`src/rtl/uart_rx_ctrl.sv`:
```
// UART receive-side controller: turns receiver level indications into single events,
// queues accepted bytes with parity status in a FWFT FIFO, and keeps saturating statistics.
module uart_rx_ctrl #(
  parameter int DEPTH = 8,
  parameter int CNT_W = 8
) (
  input  logic                     clk,
  input  logic                     reset,
  input  logic [7:0]               rx_data,
  input  logic                     rx_valid,
  input  logic                     rx_parity_error,
  input  logic                     rx_stop_error,
  input  logic                     enable,
  input  logic                     drop_bad,
  input  logic                     clr_stats,
  output logic [7:0]               m_data,
  output logic                     m_perr,
  output logic                     m_valid,
  input  logic                     m_ready,
  output logic [$clog2(DEPTH):0]   fifo_count,
  output logic [CNT_W-1:0]         overflow_cnt,
  output logic [CNT_W-1:0]         perr_cnt,
  output logic [CNT_W-1:0]         ferr_cnt,
  output logic                     irq
);

  localparam int PW = $clog2(DEPTH);
  localparam int CW = PW + 1;

  typedef enum logic [1:0] {
    ARMED = 2'd0,
    WRITE = 2'd1,
    HOLD  = 2'd2
  } state_t;

  state_t           state_r, state_nxt_s;
  logic [7:0]       stage_data_r;
  logic             stage_perr_r;
  logic [8:0]       mem_r [DEPTH];
  logic [PW-1:0]    wr_ptr_r, rd_ptr_r;
  logic [CW-1:0]    count_r;
  logic [CNT_W-1:0] ovf_cnt_r, perr_cnt_r, ferr_cnt_r;
  logic             ovf_flag_r;
  logic             stop_prev_r;
  logic             irq_r;

  logic capture_s, push_s, pop_s, full_s, m_valid_s;
  logic ovf_inc_s, perr_inc_s, ferr_inc_s;

  function automatic logic [CNT_W-1:0] sat_inc(input logic [CNT_W-1:0] v);
    if (v == {CNT_W{1'b1}}) begin
      sat_inc = v;
    end else begin
      sat_inc = v + CNT_W'(1'b1);
    end
  endfunction

  assign m_valid_s  = (count_r != {CW{1'b0}});
  assign full_s     = (count_r == CW'(DEPTH));
  assign pop_s      = m_valid_s & m_ready;
  assign ferr_inc_s = rx_stop_error & ~stop_prev_r & enable;

  // Capture FSM next state and push decision; a pop in the WRITE cycle frees a full slot.
  always_comb begin
    state_nxt_s = state_r;
    capture_s   = 1'b0;
    push_s      = 1'b0;
    ovf_inc_s   = 1'b0;
    perr_inc_s  = 1'b0;
    case (state_r)
      ARMED: begin
        if (enable && rx_valid) begin
          capture_s   = 1'b1;
          state_nxt_s = WRITE;
        end else begin
          state_nxt_s = ARMED;
        end
      end
      WRITE: begin
        state_nxt_s = HOLD;
        perr_inc_s  = stage_perr_r;
        if (stage_perr_r && drop_bad) begin
          push_s = 1'b0;
        end else if (full_s && !pop_s) begin
          ovf_inc_s = 1'b1;
        end else begin
          push_s = 1'b1;
        end
      end
      HOLD: begin
        if (!rx_valid) begin
          state_nxt_s = ARMED;
        end else begin
          state_nxt_s = HOLD;
        end
      end
      default: state_nxt_s = ARMED;
    endcase
  end

  // FSM state and staging register.
  always_ff @(posedge clk or posedge reset) begin
    if (reset) begin
      state_r      <= ARMED;
      stage_data_r <= 8'h00;
      stage_perr_r <= 1'b0;
    end else begin
      state_r <= state_nxt_s;
      if (capture_s) begin
        stage_data_r <= rx_data;
        stage_perr_r <= rx_parity_error;
      end
    end
  end

  // FIFO storage; cleared on reset so the head reads zero afterwards.
  always_ff @(posedge clk or posedge reset) begin
    if (reset) begin
      for (int i = 0; i < DEPTH; i++) begin
        mem_r[i] <= 9'h000;
      end
    end else if (push_s) begin
      mem_r[wr_ptr_r] <= {stage_perr_r, stage_data_r};
    end
  end

  // FIFO pointers and occupancy.
  always_ff @(posedge clk or posedge reset) begin
    if (reset) begin
      wr_ptr_r <= {PW{1'b0}};
      rd_ptr_r <= {PW{1'b0}};
      count_r  <= {CW{1'b0}};
    end else begin
      if (push_s) begin
        wr_ptr_r <= wr_ptr_r + PW'(1'b1);
      end
      if (pop_s) begin
        rd_ptr_r <= rd_ptr_r + PW'(1'b1);
      end
      case ({push_s, pop_s})
        2'b10:   count_r <= count_r + CW'(1'b1);
        2'b01:   count_r <= count_r - CW'(1'b1);
        default: count_r <= count_r;
      endcase
    end
  end

  // Statistics counters and sticky overflow; a clear beats a coincident increment.
  always_ff @(posedge clk or posedge reset) begin
    if (reset) begin
      ovf_cnt_r  <= {CNT_W{1'b0}};
      perr_cnt_r <= {CNT_W{1'b0}};
      ferr_cnt_r <= {CNT_W{1'b0}};
      ovf_flag_r <= 1'b0;
    end else if (clr_stats) begin
      ovf_cnt_r  <= {CNT_W{1'b0}};
      perr_cnt_r <= {CNT_W{1'b0}};
      ferr_cnt_r <= {CNT_W{1'b0}};
      ovf_flag_r <= 1'b0;
    end else begin
      if (ovf_inc_s) begin
        ovf_cnt_r  <= sat_inc(ovf_cnt_r);
        ovf_flag_r <= 1'b1;
      end
      if (perr_inc_s) begin
        perr_cnt_r <= sat_inc(perr_cnt_r);
      end
      if (ferr_inc_s) begin
        ferr_cnt_r <= sat_inc(ferr_cnt_r);
      end
    end
  end

  // Framing-error edge history and registered interrupt.
  always_ff @(posedge clk or posedge reset) begin
    if (reset) begin
      stop_prev_r <= 1'b0;
      irq_r       <= 1'b0;
    end else begin
      stop_prev_r <= rx_stop_error;
      irq_r       <= m_valid_s | ovf_flag_r;
    end
  end

  assign m_data       = mem_r[rd_ptr_r][7:0];
  assign m_perr       = mem_r[rd_ptr_r][8];
  assign m_valid      = m_valid_s;
  assign fifo_count   = count_r;
  assign overflow_cnt = ovf_cnt_r;
  assign perr_cnt     = perr_cnt_r;
  assign ferr_cnt     = ferr_cnt_r;
  assign irq          = irq_r;

endmodule

```
`config.mk`:
```
export PLATFORM = ihp-sg13g2
export DESIGN_NAME = uart_rx_ctrl
export DESIGN_NICKNAME = d
export VERILOG_FILES = /design/src/rtl/uart_rx_ctrl.sv
export SDC_FILE = /design/constraint.sdc
export NUM_CORES = 1
export LEC_CHECK = 0
export BUFFER_PORTS_ARGS = -buffer_cell sg13g2_buf_2
export CAP_MARGIN = 20
export CORE_MARGIN = 30
export CORE_UTILIZATION = 45
export CTS_BUF_LIST = sg13g2_buf_16
export CTS_CLUSTER_SIZE = 7
export DETAILED_ROUTE_END_ITERATION = 8
export HOLD_SLACK_MARGIN = 0.08
export PLACE_DENSITY_LB_ADDON = 0.25
export RECOVER_POWER = 100
export SYNTH_ARGS = -nofsm -noshare
export SYNTH_HDL_FRONTEND = slang
export SYNTH_SLANG_ARGS = --single-unit
```
`constraint.sdc`:
```
create_clock -name clk -period 3.4 [get_ports clk]
set_input_delay 1.02 -clock clk [delete_from_list [all_inputs] [get_ports clk]]
set_output_delay 1.02 -clock clk [all_outputs]
set_load 0.02 [all_outputs]
```
After elaboration in Yosys (flattened, before gate mapping)
Cells that the tools add are included.
{ "word_totals": {"register_bits": 120, "elab_cells": 92} }
{ "op_classes": {"n_addsub": 7, "n_lt_le_gt_ge": 3, "eq_ne": 11, "mux": 30, "bitwise": 7, "reduce_logical": 14} }
{ "op_table": {"columns": ["operator", "count"], "rows": [
  ["$bwmux 72", 1],
  ["$mux 8", 9],
  ["$bmux 9 s3", 1],
  ["$demux 9 s3", 1],
  ["$mux 9", 3],
  ["$add 8x1->8 const B", 3],
  ["$eq 8x8->1 const B", 3],
  ["$mux 1", 12],
  ["$ge 4x4->1 const B", 2],
  ["$not 3->4", 2],
  ["$pmux 4 s2", 1],
  ["$reduce_bool 2->1", 4],
  ["$add 3x1->3 const B", 2],
  ["$ne 2x2->1 const B", 3],
  ["$pmux 2 s3", 1],
  ["$reduce_and 2->1", 3],
  ["$add 4x1->4 const B", 1],
  ["$eq 2x1->1 const B", 2],
  ["$eq 2x2->1 const B", 2],
  ["$eq 4x4->1 const B", 1],
  ["$logic_and 1x1->1", 4],
  ["$lt 4x1->1 const B", 1],
  ["$reduce_bool 4->1", 1],
  ["$sub 4x1->4 const B", 1],
  ["other kinds (6)", 8]
]} }

Depth between registers and ports, before layout
Gate-level depths: netlist of the first run.
{ "logic_depth": {"depth_word": 9, "ltp_mapped": 7} }

Worst setup path before layout of the first run
Ideal clock, no wire load.
{ "synth_timing": {"path_type": "register to output", "start": "reg rd_ptr_r[0]", "end": "out m_data[0]", "t_arrival_ns": 0.911, "path_slack_ns": 1.469, "path_stages_with_launch": 5, "path_buffers": 2, "cell_sequence": "dfrbpq_1 > buf_1 > buf_2 > mux4_1 > mux2_1"} }
{ "synth_via": {"elab_chain_cells": 4} }
{ "synth_rtl": {"columns": ["element", "line", "source"], "rows": [
  ["from (decl)", "40", "logic [PW-1:0] wr_ptr_r, rd_ptr_r;"],
  ["from (signal assigned)", "131", "rd_ptr_r <= {PW{1'b0}};"],
  ["from (signal assigned)", "138", "rd_ptr_r <= rd_ptr_r + PW'(1'b1);"],
  ["$not 3->4 (not written as such)", "185", "assign m_data = mem_r[rd_ptr_r][7:0];"],
  ["$bmux 9 s3", "185", null],
  ["$mux 9 (2 in a row)", null, null],
  ["to (decl)", "16", "output logic [7:0] m_data,"]
]} }
No other way between the ends. The select of a mux whose other input is x is not followed.

Final worst setup path of the first run
{ "layout_timing": {"start": "reg rd_ptr_r[0]", "end": "out m_data[7]"} }
The elaborated chain is that of the path after synthesis.

==> results_dict.tcl, run 1 <==
set metrics [dict create \
    coreArea_um2 23000 \
    cts_buffers 49 \
    overflow 0 \
    drt-vias-per-instance 6.86 \
    syn2layout_area_growth_pct 24.7 \
    worst_slew_pin_slew_ns 0.858 \
    crit_path_max_fanout 8 \
    powerDensity_nw_per_um2 493 \
    post-dp-hpwl_mm 14.2 \
    finalSetupTns_ns 0 \
    ctsLongestPathBuffers 3 \
    rrSetupSlack_ns 1.54 \
    holdWs_ns 0.276 \
    failed_checks "max-fanout violations" \
    cp-end-kind "output port" \
    cp_data_required_time_ns 2.38 \
    finalClockSkew_ns 0.00600 \
    grt_usage_pct 5.94 \
    die_y_um 213 \
    busiest_layer "Metal2" \
    hold_violations 0 \
    fmax_ghz 0.384 \
    cts_hold_buf 0 \
    p_leak_nw 732 \
    drc 0 \
    wirelength_mm 19.7 \
    yosysSeqAreaShare_pct 55.9 \
    combPwrFrac_pct 15.7 \
    clkLatencyLatePin_ns 0.28 \
    ys_ff_latch 120 \
    syn_nets 475 \
    gp_congestion 0.516 \
    vdd.ir_drop.worst_mv 4.31 \
    grtUsagemetal2_pct 14.4 \
    cts_tree "done" \
    final_common_cell "dfrbpq_1" \
    chipWidth_um 213 \
    initial_core_util_pct 45.7 \
    ys_types 36 \
    p_clk_share_pct 42.6 \
    avgRoutedWirePerCell_um 33.7 \
    start_kind "flip-flop" \
    io_buffers 55 \
    rsz0062_at_grt "false" \
    drv_fanout 1 \
    switchingPower_w 0.00129 \
    r2r_cells 5 \
    use_metal3_pct 9.69 \
    ctsRootBufferMaster "buf_16" \
    pre_cts_ws_ns 1.06 \
    die_area_um2 45300 \
    path_clk_slew_ns 0.02 \
    vias 4022 \
    cts_sinks 120 \
    yosysWarnings 1 \
    final_area_um2 13100 \
    dr.first_iter.drc_count 203 \
    grt_pass1_wl_mm 30.6 \
    ant_nets 0 \
    n_antenna_cell 0 \
    reg2reg_to "mem_r[23]" \
    synth_area_um2 10500 \
    cts_setup_buffers 0 \
    cts_max_level 5 \
    firstDrtPassIters 4 \
    antenna_found_initial 0 \
    setup_viol_count_final 0 \
    grt_pass1_vias 4283 \
    ctsResizeCount 0 \
    nNetsFinal 597 \
    cap_viol_max_count 0 \
    r2r-start "state_r[0]" \
    tapCellCount 0 \
    p_seq_share_pct 41.8 \
    fill_cells 1149 \
    synthesis.instances 458 \
    layout-drive-gt1-share_pct 10.8 \
    io_pins 56 \
    hp-class "reg2reg" \
    post-route-period-util_pct 76.7 \
    place_area_um2 11000 \
    switching_share_pct 20.0 \
    fin_ws_ns 0.793 \
    hold_path_startpoint "ovf_flag_r" \
    grt_max_degree 17 \
    rows 40 \
    maxSlewHeadroom_pct 65.8 \
    p_int_w 0.00518 \
    crit_type "reg2out" \
    drv_slew 0 \
    synthFlopType "dfrbpq_1" \
    final_cell_mix "120 x dfrbpq_1, 98 x buf_1, 96 x mux2_1" \
    cp.arrival_ns 1.59 \
    period_needed_ns 2.61 \
    syn_area_per_cell_um2 22.9 \
    grt.metal4_usage_pct 0.126 \
    hold_end "ovf_flag_r" \
    hold_depth 2 \
    status "finished, violations left" \
]
==> kinds of logic after synthesis <==
logic type                share of synthesized area (%)
DFF                                                55.9
AOI/OAI and AO/OA                                  4.02
buffers and inverters                              5.21
muxes                                              23.1
xor gates and xnor gates                          0.829
and+or+nand+nor                                    10.9
==> layer usage <==
layer	wire, um	part of all wire [%]
Metal2	10500	53
Metal3	8900	45
Metal4	366	1.9
Metal5	8	0.041
==> layout make-up <==
cell class	count	area (um2)	share of cell area, %
clock buffers	49	2220	17.0
clock inverters	8	43.5	0.332
inverters	19	103	0.789
multi-input cells	281	4050	30.9
flip-flops and latches	120	5880	44.8
repair buffers	109	811	6.19
==> per-stage QoR <==
step	power, W	instances	util, %
6_report	0.00647	586	57.0
5_1_grt	0.00668	586	57.0
4_1_cts	0.00653	586	57.5
3_5_place_dp	0.00376	529	47.6
3_3_place_gp	0.00374	529	47.6
2_1_floorplan	0.00348	458	-
==> state kept, by name, indices dropped and copies added (netlist names) <==
name          count
mem_r            72
ferr_cnt          8
overflow_cnt      8
perr_cnt          8
stage_data_r      8
fifo_count        4
rd_ptr_r          3
wr_ptr_r          3
state_r           2
irq               1
ovf_flag_r        1
stage_perr_r      1
stop_prev_r       1
==> worst max-delay path: stages (launching register included) <==
cell	delay, ns
dfrbpq_1	0.32
buf_1	0.41
mux4_1	0.33
mux2_1	0.12
buf_1	0.12
==> how the worst max path moves through the flow <==
| stage | start | endpoint | slack (ns) | cells after the start |
|---|---|---|---|---|
| floorplan | reset | ferr_cnt[0] | 0.12 | 1 |
| global placement | drop_bad | mem_r[69] | 1.10 | 6 |
| detailed placement | drop_bad | mem_r[66] | 1.06 | 6 |
| CTS | rd_ptr_r[0] | m_data[7] | 0.80 | 4 |
| global route | rd_ptr_r[0] | m_data[7] | 0.71 | 4 |
| finish | rd_ptr_r[0] | m_data[7] | 0.79 | 4 |
==> cells in the mapped netlist, types with 8 or more instances <==
master / count / area (um2)
a21oi_1: 23 / 209
and2_1: 8 / 72.6
mux4_1: 18 / 686
o21ai_1: 10 / 90.7
dfrbpq_1: 120 / 5880
nor2_1: 25 / 181
buf_1: 21 / 152
nand4_1: 12 / 131
buf_4: 9 / 131
mux2_1: 96 / 1740
nand3_1: 10 / 90.7
nor3_1: 9 / 81.6
nor4_1: 12 / 131
inv_1: 18 / 98.0
nand2_1: 12 / 87.1
==> power groups by stage <==
stage / sequential (W) / combinational [W] / clock [W]
3_5_place_dp: 0.00271 / 0.00105 / 0
6_report: 0.00270 / 0.00101 / 0.00275
2_1_floorplan: 0.00262 / 0.000856 / 0
3_3_place_gp: 0.00270 / 0.00104 / 0
5_1_grt: 0.00274 / 0.00110 / 0.00284
4_1_cts: 0.00270 / 0.00106 / 0.00277
Note: power is estimated with default switching activity, not from simulation.
==> run 2, diff against run 1 <==
--- a/config.mk
+++ b/config.mk
@@ -5,6 +5,7 @@
 export SDC_FILE = /design/constraint.sdc
 export NUM_CORES = 1
 export LEC_CHECK = 0
+export ABC_AREA = 1
 export BUFFER_PORTS_ARGS = -buffer_cell sg13g2_buf_2
 export CAP_MARGIN = 20
 export CORE_MARGIN = 30
==> constraint.sdc (replaced) <==
create_clock -name clk -period 2.1 [get_ports clk]
set_input_delay 0.63 -clock clk [delete_from_list [all_inputs] [get_ports clk]]
set_output_delay 0.63 -clock clk [all_outputs]
set_load 0.02 [all_outputs]
==> run 2 against run 1 <==
Effect of this change:
- total power rose by 60%
- the run still ends with max-fanout violations unresolved
- sequential share of layout area is 0.38 points higher
- global-route usage rose by 0.15 points
- die area down 2.5%
- wire length rose by 1.3%
- highest routed layer unchanged
- clock skew is 0.00063 ns lower
- largest cell class unchanged
- largest power group unchanged
==> results_dict.tcl, run 2 <==
set metrics [dict create \
    status "finished, violations left" \
    failed_checks "max-fanout violations" \
    synth.most_common_cell "nand2_1" \
    largest_reg_flops 72 \
    cts_sinks 120 \
    synth_area_leaders "dfrbpq_1 58%, nand2_1 9.9%, o21ai_1 9.8%" \
    cp_cell_sequence "buf_2, buf_2, mux2_1, nand2_1, a21o_1, o21ai_1, buf_1" \
    crit_path_max_fanout 8 \
    synth_top_area_share_pct 58.0 \
    cp.arrival_ns 1.37 \
    drt-vias-per-instance 5.99 \
    layout-drive-gt1-share_pct 9.67 \
    initial_core_util_pct 45.9 \
    cp-end-kind "output port" \
    path_buf_inv 3 \
    p_leak_nw 669 \
    slowest_delay_ns 0.22 \
    hold_violations 0 \
    drc 0 \
    fmax_ghz 0.501 \
    syn_nets 628 \
    cts_max_level 5 \
    critical_path.top_delay_family "buffers and inverters" \
    firstDrtPassIters 4 \
    grt_pass1_vias 4797 \
    io_pins 56 \
    clkLatencyLatePin_ns 0.29 \
    path_clk_slew_ns 0.02 \
    rows 39 \
    final_cell_mix "143 x nand2_1, 119 x dfrbpq_1, 110 x o21ai_1" \
    dr.first_iter.drc_count 274 \
    chipWidth_um 210 \
    nNetsFinal 776 \
    cts_tree "done" \
    syn_area_per_cell_um2 16.6 \
    cp_data_required_time_ns 1.47 \
    holdWs_ns 0.287 \
    tapCellCount 0 \
    coreArea_um2 22100 \
    synthTopCellsByCount "139 x nand2_1, 120 x dfrbpq_1, 110 x o21ai_1" \
    multi_input_area_um2 3560 \
    cts_hold_buf 0 \
    setup_viol_count_final 0 \
    synthFlopType "dfrbpq_1" \
    grt_pass1_wl_mm 31.4 \
    synth_largest_area_cell "dfrbpq_1" \
    vdd.ir_drop.worst_mv 9.78 \
    period_needed_ns 2.00 \
    n_antenna_cell 0 \
    start_kind "flip-flop" \
    grt_max_degree 17 \
    synth_area_um2 10100 \
    cap_viol_max_count 0 \
    die_area_um2 44200 \
    antenna_found_initial 0 \
    maxSlewHeadroom_pct 82.4 \
    finalClockSkew_ns 0.00537 \
    gp_congestion 0.510 \
    rsz0062_at_grt "false" \
    vias 4585 \
    avgRoutedWirePerCell_um 26.1 \
    fin_ws_ns 0.104 \
    post-dp-hpwl_mm 14.7 \
    yosysSeqAreaShare_pct 58.0 \
    ctsRootBufferMaster "buf_16" \
    ys_ff_latch 120 \
    drv_slew 0 \
    slowest_stage "dfrbpq_2" \
    syn2layout_area_growth_pct 28.2 \
    final_common_cell "nand2_1" \
    fill_cells 1140 \
    hp-class "reg2reg" \
    regMostFlops "mem_r" \
    ant_nets 0 \
    ff_latch_area_um2 5880 \
    post-route-period-util_pct 95.1 \
    wirelength_mm 20.0 \
    ctsLongestPathBuffers 3 \
    grt_usage_pct 6.09 \
    synthesis.instances 611 \
    io_buffers 55 \
    powerDensity_nw_per_um2 797 \
    crit_type "reg2out" \
    finalSetupTns_ns 0 \
    drv_fanout 1 \
    ys_types 27 \
    worst_slew_pin_slew_ns 0.442 \
    cts_buffers 49 \
    cp_common_cell "buf_2" \
    overflow 0 \
    pre_cts_ws_ns 0.195 \
    die_y_um 210 \
    yosysWarnings 1 \
]
-- run 2: cell count changes after synthesis, moves of 8 or more --
cell and change:
nand2_1 +127, mux2_1 -90, nand4_1 -10, a21oi_1 +8, inv_1 +40, a22oi_1 +11, mux4_1 -18, o21ai_1 +100
nor4_1 -11
-- run 2: final timing paths --
kind	startpoint	endpoint	slack, ns	cells past startpoint
setup / recovery	rd_ptr_r[0]	m_data[0]	0.10	7
hold / removal	mem_r[19]	mem_r[19]	0.29	2
setup reg to reg	ferr_cnt[0]	ferr_cnt[4]	0.37	11
hold reg to reg	mem_r[19]	mem_r[19]	0.29	2
max in group asynchronous	reset	mem_r[47]	0.80	5
min in group asynchronous	reset	stage_data_r[0]	0.69	2
-- run 2: area by class of cell --
class	count	area share (%)
clock buffer	49	17.1
clock inverter	8	0.335
inverter	59	2.48
sequential	120	45.2
timing repair buffer	128	7.46
multi-input combinational	401	27.4
-- run 2: per-layer routing --
layer   global-route usage, %  wire, um  vias to the layer above  part of all wire [%]
Metal1                      -         -                     2437                     -
Metal2                   14.1     10300                     2100                    52
Metal3                   10.6      9430                       46                    47
Metal4                      0       241                        2                   1.2
Metal5                      0         4                        -                 0.020
-- run 2: worst min-delay path, cell delays in order, from the launching register on --
cell	delay, ns
dfrbpq_1	0.17
nand2_1	0.04
o21ai_1	0.04
-- run 2: report_power, final --
group / switching (W) / internal, W
Clock: 0.00107 / 0.00338
Sequential: 0.000262 / 0.00407
Combinational: 0.000998 / 0.000582
-- run 2: logic make-up (layout without fill, tap and decap cells) --
family                    Yosys count  count (layout)  share of synthesized area (%)
buffers and inverters              90             244                           6.58
DFF                               120             120                           58.0
AOI/OAI and AO/OA                 171             171                           16.4
and+or+nand+nor                   215             215                           16.7
muxes                               6               6                           1.07
xor gates and xnor gates            9               9                           1.29
-- run 2: per-stage QoR --
stage               util [%]  instances  power, W  cell area, um2
floorplan                  -        611   0.00535           10100
global placement        49.1        707   0.00590           10800
detailed placement      49.1        708   0.00594           10800
CTS                     59.4        765    0.0104           13100
global route            58.9        765    0.0107           13000
finish                  58.9        765    0.0104           13000
-- run 2: repair_timing --
action / 4_1_cts / 5_1_grt
setup endpoints to repair: 0 / 7
resized for setup: 0 / 6
setup buffers: 0 / 0
==> run 3, diff against run 2 <==
--- a/config.mk
+++ b/config.mk
@@ -6,7 +6,7 @@
 export NUM_CORES = 1
 export LEC_CHECK = 0
 export ABC_AREA = 1
-export BUFFER_PORTS_ARGS = -buffer_cell sg13g2_buf_2
+export BUFFER_PORTS_ARGS = -buffer_cell sg13g2_buf_1
 export CAP_MARGIN = 20
 export CORE_MARGIN = 30
 export CORE_UTILIZATION = 45
==> constraint.sdc (replaced) <==
create_clock -name clk -period 2.1 [get_ports clk]
set_input_delay 0.42 -clock clk [delete_from_list [all_inputs] [get_ports clk]]
set_output_delay 0.42 -clock clk [all_outputs]
set_load 0.02 [all_outputs]
==> run 3 against run 2 <==
Effect of this change:
- die area unchanged
- worst hold slack worse by 0.051 ns
- clock-buffer cell count unchanged
- the flow still finishes with violations (max-fanout violations)
==> results_dict.tcl, run 3 (synthesis gave the netlist of run 2 again) <==
set metrics [dict create \
    switching_share_pct 22.5 \
    grt_pass1_wl_mm 31.9 \
    drv_fanout 1 \
    grt_max_degree 17 \
    post-dp-hpwl_mm 15.1 \
    hold_depth 1 \
    regMostFlops "mem_r" \
    failed_checks "max-fanout violations" \
    io_pins 56 \
    final_area_um2 12900 \
    start_kind "flip-flop" \
    setup_viol_count_final 0 \
    final_common_cell "nand2_1" \
    vdd.ir_drop.worst_mv 14.1 \
    combPwrFrac_pct 15.0 \
    cp.arrival_ns 1.50 \
    rows 39 \
    tapCellCount 0 \
    overflow 0 \
    cts_sinks 120 \
    cp_data_required_time_ns 1.68 \
    hp-class "in2reg" \
    drt-metal2-wl_mm 10.3 \
    vias 4662 \
    cap_viol_max_count 0 \
    syn2layout_area_growth_pct 27.4 \
    drt-vias-per-instance 6.13 \
    status "finished, violations left" \
    dr.first_iter.drc_count 272 \
    ant_nets 0 \
    p_total_w 0.0103 \
    coreArea_um2 22100 \
    gp_congestion 0.510 \
    n_antenna_cell 0 \
    r2r_cells 11 \
    cts_buffers 49 \
    p_clk_share_pct 43.0 \
    crit_type "reg2out" \
    antenna_found_initial 0 \
    ctsResizeCount 0 \
    worst_slew_pin_slew_ns 0.488 \
    maxSlewHeadroom_pct 80.5 \
    initial_core_util_pct 45.9 \
    top_layer "Metal5" \
    firstDrtPassIters 4 \
    p_int_w 0.00801 \
    metal3_length_mm 9.50 \
    avgRoutedWirePerCell_um 26.8 \
    finalClockSkew_ns 0.00321 \
    finalSetupTns_ns 0 \
    die_area_um2 44200 \
    p_seq_share_pct 42.0 \
    cts_hold_buf 0 \
    place_area_um2 10700 \
    cts_tree "done" \
    clkLatencyLatePin_ns 0.28 \
    final_cell_mix "143 x nand2_1, 123 x buf_1, 120 x dfrbpq_1" \
    drv_slew 0 \
    die_y_um 210 \
    fmax_ghz 0.522 \
    cp-end-kind "output port" \
    switchingPower_w 0.00233 \
    grt_pass1_vias 4808 \
    hold_violations 0 \
    period_needed_ns 1.92 \
    powerDensity_nw_per_um2 800 \
    path_clk_slew_ns 0.02 \
    ctsRootBufferMaster "buf_16" \
    wirelength_mm 20.4 \
    layout-drive-gt1-share_pct 6.45 \
    cts_setup_buffers 0 \
    grt_usage_pct 6.21 \
    drc 0 \
    cts_max_level 5 \
    ctsLongestPathBuffers 3 \
    wl_metal4_um 578 \
    rsz0062_at_grt "false" \
    crit_path_max_fanout 7 \
    p_leak_nw 675 \
    nNetsFinal 771 \
    largest_reg_flops 72 \
    chipWidth_um 210 \
    post-route-period-util_pct 91.2 \
    io_buffers 55 \
]
[run 3: power by group through the flow]
stage	logic, W	registers [W]	clock network (W)
2_1_floorplan	0.00106	0.00429	0
3_3_place_gp	0.00150	0.00436	0
3_5_place_dp	0.00154	0.00436	0
4_1_cts	0.00156	0.00434	0.00447
5_1_grt	0.00173	0.00440	0.00458
6_report	0.00155	0.00434	0.00444
[run 3: final cells by class]
| type | instances | area, um2 |
|---|---|---|
| timing repair buffer | 123 | 893 |
| fill | 1134 | 9160 |
| inverter | 59 | 321 |
| clock inverter | 8 | 43.5 |
| multi-input combinational | 401 | 3560 |
| sequential | 120 | 5880 |
| clock buffer | 49 | 2220 |
[run 3: critical path, cell delays in order, from the launching register on]
cell and delay [ns]:
dfrbpq_1 0.26, buf_1 0.19, buf_1 0.21, mux2_1 0.22, a221oi_1 0.14, a21oi_1 0.06, buf_1 0.13
[run 3: metal layers]
| metal | track usage [%] | vias to the layer above |
|---|---|---|
| Metal5 | 0 | - |
| Metal4 | 0.0686 | 2 |
| Metal3 | 10.5 | 104 |
| Metal2 | 14.7 | 2130 |
| Metal1 | - | 2426 |
[run 3: final timing paths]
path	startpoint	to	slack [ns]
min in group asynchronous	reset	stage_data_r[2]	0.47
worst max-delay path	rd_ptr_r[0]	m_data[2]	0.18
max in group asynchronous	reset	overflow_cnt[4]	0.97
worst min-delay path	rx_stop_error	stop_prev_r	0.24
worst max register to register	ferr_cnt[1]	ferr_cnt[4]	0.32
worst min register to register	mem_r[18]	mem_r[18]	0.29
[run 3: stage by stage]
step	hold WS [ns]	cells	setup slack [ns]	utilization [%]
2_1_floorplan	0.265	611	0.420	-
3_3_place_gp	0.279	703	0.438	48.5
3_5_place_dp	0.281	703	0.375	48.5
4_1_cts	0.213	760	0.161	58.7
5_1_grt	0.206	760	0.0602	58.5
6_report	0.236	760	0.185	58.5
